`src/rtl/regfile.sv`:
```
// Register file: 2^ADDR_WIDTH x DATA_WIDTH, two combinational read ports,
// one write port, register 0 hardwired to zero. After reset an internal
// clear sequence zeroes registers 1..N-1, one per cycle, with busy high.
//
// Ports:
//   clk                  rising-edge clock for all state
//   reset_n              synchronous active-low reset
//   rd_addr1 / rd_addr2  read indices (rs / rt)
//   rd_data1 / rd_data2  combinational read data (ALU operands)
//   wr_en/wr_addr/wr_data  write request (ignored while clearing)
//   busy                 registered, high while the clear sequence runs
module regfile #(
  parameter int unsigned DATA_WIDTH = 32,
  parameter int unsigned ADDR_WIDTH = 5
) (
  input  logic                  clk,
  input  logic                  reset_n,
  input  logic [ADDR_WIDTH-1:0] rd_addr1,
  input  logic [ADDR_WIDTH-1:0] rd_addr2,
  input  logic                  wr_en,
  input  logic [ADDR_WIDTH-1:0] wr_addr,
  input  logic [DATA_WIDTH-1:0] wr_data,
  output logic [DATA_WIDTH-1:0] rd_data1,
  output logic [DATA_WIDTH-1:0] rd_data2,
  output logic                  busy
);

  localparam int unsigned NUM_REGS = 1 << ADDR_WIDTH;

  typedef enum logic {
    CLEAR = 1'b0,
    RUN   = 1'b1
  } state_e;

  state_e                  state_q, state_d;
  logic [ADDR_WIDTH-1:0]   idx_q, idx_d;
  logic                    busy_q, busy_d;
  logic [DATA_WIDTH-1:0]   mem_q [NUM_REGS];

  logic                    mem_we;
  logic [ADDR_WIDTH-1:0]   mem_waddr;
  logic [DATA_WIDTH-1:0]   mem_wdata;

  // Next-state and write-port selection: clear sweep or user write.
  always_comb begin
    state_d   = state_q;
    idx_d     = idx_q;
    mem_we    = 1'b0;
    mem_waddr = idx_q;
    mem_wdata = '0;

    if (state_q == CLEAR) begin
      mem_we    = 1'b1;
      mem_waddr = idx_q;
      // Last index is cleared on the same edge that leaves CLEAR, so idx never wraps.
      if (idx_q == '1) begin
        state_d = RUN;
      end else begin
        idx_d = idx_q + ADDR_WIDTH'(1);
      end
    end else begin
      if (wr_en && (wr_addr != '0)) begin
        mem_we    = 1'b1;
        mem_waddr = wr_addr;
        mem_wdata = wr_data;
      end
    end

    // Reset has priority: no register changes, any same-cycle write is dropped.
    if (!reset_n) begin
      state_d = CLEAR;
      idx_d   = ADDR_WIDTH'(1);
      mem_we  = 1'b0;
    end

    busy_d = (state_d == CLEAR);
  end

  // Control state with synchronous reset.
  always_ff @(posedge clk) begin
    if (!reset_n) begin
      state_q <= CLEAR;
      idx_q   <= ADDR_WIDTH'(1);
      busy_q  <= 1'b1;
    end else begin
      state_q <= state_d;
      idx_q   <= idx_d;
      busy_q  <= busy_d;
    end
  end

  // Storage array; entry 0 is never written and never read.
  always_ff @(posedge clk) begin
    if (mem_we) begin
      mem_q[mem_waddr] <= mem_wdata;
    end
  end

  // Read port 1: zero reg / clearing -> 0, else write-through bypass, else storage.
  always_comb begin
    rd_data1 = '0;
    if ((state_q == RUN) && (rd_addr1 != '0)) begin
      if (wr_en && (wr_addr == rd_addr1)) begin
        rd_data1 = wr_data;
      end else begin
        rd_data1 = mem_q[rd_addr1];
      end
    end
  end

  // Read port 2: identical structure to port 1.
  always_comb begin
    rd_data2 = '0;
    if ((state_q == RUN) && (rd_addr2 != '0)) begin
      if (wr_en && (wr_addr == rd_addr2)) begin
        rd_data2 = wr_data;
      end else begin
        rd_data2 = mem_q[rd_addr2];
      end
    end
  end

  assign busy = busy_q;

endmodule

```
`config.mk`:
```
export PLATFORM = asap7
export DESIGN_NAME = regfile
export DESIGN_NICKNAME = d
export VERILOG_FILES = /design/src/rtl/regfile.sv
export SDC_FILE = /design/constraint.sdc
export NUM_CORES = 1
export LEC_CHECK = 0
export BUFFER_PORTS_ARGS = -buffer_cell BUFx2_ASAP7_75t_R
export CAP_MARGIN = 20
export CORE_AREA = 1.2 1.2 45.7 34.8
export CORNER = WC
export DETAILED_ROUTE_END_ITERATION = 10
export DIE_AREA = 0 0 46.9 36
export GPL_TIMING_DRIVEN = 0
export PLACE_DENSITY = 0.79
export SYNTH_ARGS = -nofsm -noshare
export SYNTH_HDL_FRONTEND = slang
export SYNTH_SLANG_ARGS = --single-unit
```
`constraint.sdc`:
```
# times in ps, capacitances in fF
create_clock -name clk -period 1115 [get_ports clk]
set_input_delay 223 -clock clk [delete_from_list [all_inputs] [get_ports clk]]
set_output_delay 223 -clock clk [all_outputs]
set_load 1 [all_outputs]
```
==> results of run 1 <==
## flip-flops by register name (all words and copies together) (netlist names)
name and cells:
busy 1, idx_q 5, mem_q 1024, state_q 1
## worst paths after layout
kind                    startpoint                      end  cells after the start
min          mem_q[0][5]$_DFFE_PP_    mem_q[0][5]$_DFFE_PP_                      1
max reg2reg     state_q$_SDFF_PN0_  mem_q[16][30]$_DFFE_PP_                      7
min reg2reg  mem_q[0][5]$_DFFE_PP_    mem_q[0][5]$_DFFE_PP_                      1
max                    rd_addr1[0]              rd_data1[6]                     12
## routing by layer
metal | track usage | routed length [microns]
M4 | 0.237 | 10500
M3 | 0.446 | 15400
M6 | 0.0312 | 1250
M2 | 0.527 | 9820
M7 | 0.00901 | 216
M5 | 0.160 | 4160
## per-stage QoR
stage,util,hold WS [ps],setup TNS [ps],worst slack [ps]
2_1_floorplan,-,78.3,0,235
3_3_place_gp,0.610,81.2,-1478,-57.2
3_5_place_dp,0.610,80.8,-1453,-57.5
4_1_cts,0.631,82.7,0,5.03
5_1_grt,0.631,85.2,0,0.907
6_report,0.631,82.7,-711,-34.4
## synth_stat cells (7+ instances only)
master / number
AO221x1_ASAP7_75t_R: 52
INVx1_ASAP7_75t_R: 369
AND2x2_ASAP7_75t_R: 600
OAI21x1_ASAP7_75t_R: 24
BUFx4f_ASAP7_75t_R: 33
NAND2x1_ASAP7_75t_R: 1316
OR4x1_ASAP7_75t_R: 7
OA22x2_ASAP7_75t_R: 33
BUFx2_ASAP7_75t_R: 718
BUFx3_ASAP7_75t_R: 41
DFFHQNx1_ASAP7_75t_R: 1031
OR2x2_ASAP7_75t_R: 13
AND3x1_ASAP7_75t_R: 170
OA33x2_ASAP7_75t_R: 7
OA211x2_ASAP7_75t_R: 537
OR3x1_ASAP7_75t_R: 245
AO21x1_ASAP7_75t_R: 726
AOI221x1_ASAP7_75t_R: 121
OA21x2_ASAP7_75t_R: 888
BUFx6f_ASAP7_75t_R: 26
NOR2x1_ASAP7_75t_R: 36
AOI22x1_ASAP7_75t_R: 109
NAND3x2_ASAP7_75t_R: 9
AO32x1_ASAP7_75t_R: 100
## area by class of cell
cell class,instances,share of cell area
well taps,308,0.00964
plain buffers,822,0.0700
clock inverters,20,0.00216
multi-input cells,5025,0.539
flip-flops and latches,1031,0.323
repair buffers,107,0.00838
clock buffers,81,0.0310
inverters,369,0.0174
## cells by family (layout without fill, tap and decap cells)
logic type      Yosys count  in the layout  synth area share
simple gates           2404           2404             0.241
xor+xnor                  8              8           0.00145
buf+inv                1193           1399            0.0920
compound gates         2613           2613             0.326
flops                  1031           1031             0.340
## where the power goes
group / switching, mW / internal, mW / total [mW]
registers: 0.142 / 1.09 / 1.23
logic: 0.332 / 0.391 / 0.731
clock network: 0.332 / 0.463 / 0.796
total: 0.805 / 1.94 / 2.76
## timing repair
item	in CTS	in global routing
pin swaps	0	0
setup buffers	0	0
setup endpoints to repair	55	15
resized for setup	13	4
## worst max-delay path, delay by kind of cell
kind,cells,cell delay [ps]
buffers and inverters,7,433
and+or+nand+nor,1,52
AOI/OAI and AO/OA,4,192
==> results.ini, run 1 <==
[drt]
drt_iter0_markers=3326
wl_per_cell_microns=5.33
routed_via_density=10.8
routed_wl_mm=41.3
drcViolationCount=0
route.antenna.remaining_nets=0
drt-pass1-iter-count=6
detailroute.via_count=84200

[clock_network]
cts.htree.levels=2
worstSkewPairLatency_ps=143
holdBufCountCts=0
cts_made_buffers=54
clk_transition_reported_paths_ps=23
tritoncts=built
tritoncts_sink_count=1031
cts-root-to-sink-buffers=3
clock_tree.root_cell=BUFx16f_ASAP7_75t_R

[global_route]
wire_length_of_the_first_global_routing_pass_mm=52.4
vias_in_the_first_global_route=66100
grt_max_degree=26
grt_overflow_total=0
groute.usage.overall=0.277

[run]
drv_cap=0

[floorplan]
ioPinCount=115
start_util=0.599
fp.dieH_microns=36
floorplan.die.width_microns=46.9
core_area_sq_um=1480
dieArea_sq_um=1690
rows=123

[timing]
final.min_clock_period_ps=1149
fin_skew_ps=19.9
maxClockFrequency_mhz=870
setup-violations-final=44
post-route-period-util=1.03
setup_slack_ps=-34.4
max-slew-margin-rel=0.245
timing_max_transition_violations_final=0
tightest_slew_ps=242
timing_hold_violations_final=0
grt_setup_unrepaired=false

[setup_path]
worst-endpoint-arrival_ps=926
crit_path_frequent_cell=BUFx2_ASAP7_75t_R
setup.reg_to_reg.worst_slack_ps=397
critPathKind=in2out
crit_required_ps=892
worstPathCellList=BUFx2, BUFx3, BUFx2, BUFx2, BUFx2, AND2x2, AO21x1, AOI22x1, AO32x1, OA211x2, BUFx2, BUFx2
cp-end-kind=primary output
critical_path.max_fanout=10
max_stage_delay_ps=100
critical-path-slowest-cell=BUFx2_ASAP7_75t_R
worstSetupStartpointType=input port

[placed_design]
place_inst=7664
place_area_sq_um=900
port_buffers=107
place.detailed.hpwl_mm=31.5
finalWeightedCongestion=0.923

[cells_and_area]
final_cell_mix=NAND2x1_ASAP7_75t_R, DFFHQNx1_ASAP7_75t_R, OA21x2_ASAP7_75t_R
layout.cells.non_filler=7763
post_route_cells_drive_above_1_share=0.421
fin_nets=7460
mostFrequentLayoutCell=NAND2x1_ASAP7_75t_R
nFillCells=7867
final_area_sq_um=931
syn2layout_area_growth_pct=5.41
multi_input_logic_area_sq_um=502
antenna_cells=0
register_area_sq_um=301

[synthesis]
synth_top_flop_cell=DFFHQNx1_ASAP7_75t_R
synth.ff_latch_count=1031
synth_top_cell_area_share=0.340
synth_area_leader_cell=DFFHQNx1_ASAP7_75t_R
synth_sequential_area_ratio=0.340
syn-cell-area_sq_um=884
ys_types=40
async_flop_share=0
net_count_of_the_mapped_netlist=7299
synthesis_warning_total=1
netlist_instances=7249
avgSynthCellArea_sq_um=0.122
synth_area_leaders=DFFHQNx1_ASAP7_75t_R, NAND2x1_ASAP7_75t_R, OA21x2_ASAP7_75t_R

[power]
peakVddDrop_mv=1.76
p_leak_nw=12100
cellPowerDensity_nw_per_um2=2960
finalPower_mw=2.76

[status]
status=complete, but fails checks
violations=negative setup slack

[worst_hold_path]
timing.hold.worst.class=reg2reg

Power figures use the tool's default switching activity.
==> run 2, diff against run 1 <==
- SETUP_SLACK_MARGIN: default -> 50.0
==> run 2 against run 1 <==
- the run now ends clean
- clock power about the same
- cell count is essentially flat
- sequential cell count unchanged
- non-clock buffer count grew 2
- critical path type unchanged
- largest cell class unchanged
==> results.ini, run 2 (synthesis results as in run 1) <==
[timing]
setup-violations-final=0  ; was 44
fin_skew_ps=18.3  ; was 19.9 ps
timing_max_transition_violations_final=0  ; unchanged
setup_slack_ps=19.9  ; was -34.4 ps
timing.hold.ws_ps=83.0  ; was 82.7 ps
maxClockFrequency_mhz=913  ; was 870 MHz
post-route-period-util=0.982  ; was 1.03
timing_hold_violations_final=0  ; unchanged
tightest_slew_ps=229  ; was 242 ps
grt_setup_unrepaired=true  ; was false
setup_total_negative_slack_ps=0  ; was -711 ps
max-slew-margin-rel=0.285  ; was 0.245
final.min_clock_period_ps=1095  ; was 1149 ps

[placed_design]
place_area_sq_um=900  ; unchanged
port_buffers=107  ; unchanged
dp_slack_ps=-57.5  ; unchanged
finalWeightedCongestion=0.923  ; unchanged
place.detailed.hpwl_mm=31.5  ; unchanged

[floorplan]
start_util=0.599  ; unchanged
rows=123  ; unchanged
floorplan.die.width_microns=46.9  ; unchanged
core_area_sq_um=1480  ; unchanged
ioPinCount=115  ; unchanged
dieArea_sq_um=1690  ; unchanged
fp.dieH_microns=36  ; unchanged

[status]
status=finished clean  ; was complete, but fails checks

[worst_hold_path]
hold_path_startpoint=mem_q[0][5]$_DFFE_PP_  ; unchanged
timing.hold.worst.class=reg2reg  ; unchanged

[clock_network]
worstSkewPairLatency_ps=143  ; about the same
clock_tree.root_cell=BUFx16f_ASAP7_75t_R  ; unchanged
cts.htree.levels=2  ; unchanged
post-cts-setup-buffer-count=0  ; unchanged
cts-root-to-sink-buffers=3  ; unchanged
tritoncts=built  ; unchanged
cts_made_buffers=54  ; unchanged
clk_transition_reported_paths_ps=23  ; about the same
tritoncts_sink_count=1031  ; unchanged

[drt]
routed_wl_mm=41.4  ; was 41.3 mm
drcViolationCount=0  ; unchanged
drt_iter0_markers=3394  ; was 3,326
wl_per_cell_microns=5.33  ; about the same
route.antenna.remaining_nets=0  ; unchanged
detailroute.via_count=84300  ; was 84,200
routed_via_density=10.9  ; was 10.8
drt-pass1-iter-count=6  ; unchanged

[cells_and_area]
largest_reg_flops=1024  ; unchanged
syn2layout_area_growth_pct=5.60  ; was 5.41%
final_core_utilization=0.632  ; was 0.631
final_cell_mix=NAND2x1_ASAP7_75t_R, DFFHQNx1_ASAP7_75t_R, OA21x2_ASAP7_75t_R  ; unchanged
top_regs=mem_q x1024, idx_q x5  ; unchanged
nFillCells=7842  ; was 7,867
fin_nets=7462  ; was 7,460
final_area_sq_um=933  ; was 931 sq um
largest-register=mem_q  ; unchanged
mostFrequentLayoutCell=NAND2x1_ASAP7_75t_R  ; unchanged
antenna_cells=0  ; unchanged
post_route_cells_drive_above_1_share=0.422  ; was 0.421

[power]
peakVddDrop_mv=1.77  ; was 1.76 mV
cellPowerDensity_nw_per_um2=2960  ; about the same
p_leak_nw=12100  ; about the same

[setup_path]
worstPathCellList=BUFx3, INVx1, BUFx2, BUFx2, AO21x1, AOI221x1, AO221x1, OA211x2, BUFx2, BUFx2  ; was BUFx2, BUFx3, BUFx2, BUFx2, BUFx2, AND2x2, AO21x1, AOI22x1, AO32x1, OA211x2, BUFx2, BUFx2
worstSetupStartpointType=input port  ; unchanged
crit_path_frequent_cell=BUFx2_ASAP7_75t_R  ; unchanged
cp-end-kind=primary output  ; unchanged
crit_required_ps=892  ; about the same
worst-endpoint-arrival_ps=872  ; was 926 ps
critical_path.max_fanout=10  ; unchanged
ff_to_ff_start=state_q$_SDFF_PN0_  ; unchanged
critPathKind=in2out  ; unchanged
max_stage_delay_ps=108  ; was 100 ps
critical-path-slowest-cell=BUFx2_ASAP7_75t_R  ; unchanged
critical_path.startpoint=rd_addr2[0]  ; was rd_addr1[0]

[global_route]
grt_max_degree=26  ; unchanged
globalRoute.busiestLayer=M2  ; unchanged
grt_util_m4=0.237  ; about the same
wire_length_of_the_first_global_routing_pass_mm=52.4  ; about the same
groute.usage.overall=0.276  ; was 0.277
vias_in_the_first_global_route=66100  ; about the same
global_route.usage.m2=0.526  ; was 0.527
groute.layer.m3.usage=0.446  ; about the same
grt_overflow_total=0  ; unchanged

[run]
drv_cap=0  ; unchanged

[run 2: path summary, 6_finish.rpt]
kind / endpoint / slack, ps / cells past startpoint
setup / recovery: rd_data2[4] / 20 / 10
hold / removal: mem_q[0][5]$_DFFE_PP_ / 83 / 1
setup reg to reg: mem_q[16][30]$_DFFE_PP_ / 397 / 7
hold reg to reg: mem_q[0][5]$_DFFE_PP_ / 83 / 1
[run 2: area by class of cell]
cell class                 instances  area (sq um)  area share
buffer                           824          66.5      0.0713
clock inverter                    20          2.01     0.00216
inverter                         369          16.2      0.0174
clock buffer                      81          28.9      0.0309
tap                              308          8.98     0.00963
multi-input combinational       5025           502       0.538
timing repair buffer             107          7.80     0.00836
sequential                      1031           301       0.322
[run 2: worst max-delay path: cells and delay by family]
| kind | cells | cell delay (ps) |
|---|---|---|
| buffers and inverters | 6 | 382 |
| AO/OA/AOI/OAI | 4 | 234 |
[run 2: stage by stage]
step,std cells,total power [mW]
after CTS,7765,2.71
final,7765,2.76
after global placement,7664,1.94
after floorplan,7249,1.81
after global routing,7765,2.78
after detailed placement,7664,1.95
[run 2: layer usage]
layer / up-vias / routed length [microns]
M5: 868 / 4160
M1: 25300 / -
M7: - / 210
M3: 12500 / 15400
M6: 99 / 1260
M2: 42400 / 9850
M4: 3091 / 10500
[run 2: repair_timing]
item / 4_1_cts / 5_1_grt
hold buffers: 0 / 0
endpoints found under the setup margin: 64 / 49
gates resized for setup: 57 / 36
[run 2: power by group]
| part | internal [mW] | switching (mW) | total [mW] |
|---|---|---|---|
| sequential | 1.09 | 0.142 | 1.24 |
| clock | 0.463 | 0.332 | 0.796 |
| combinational | 0.392 | 0.332 | 0.732 |
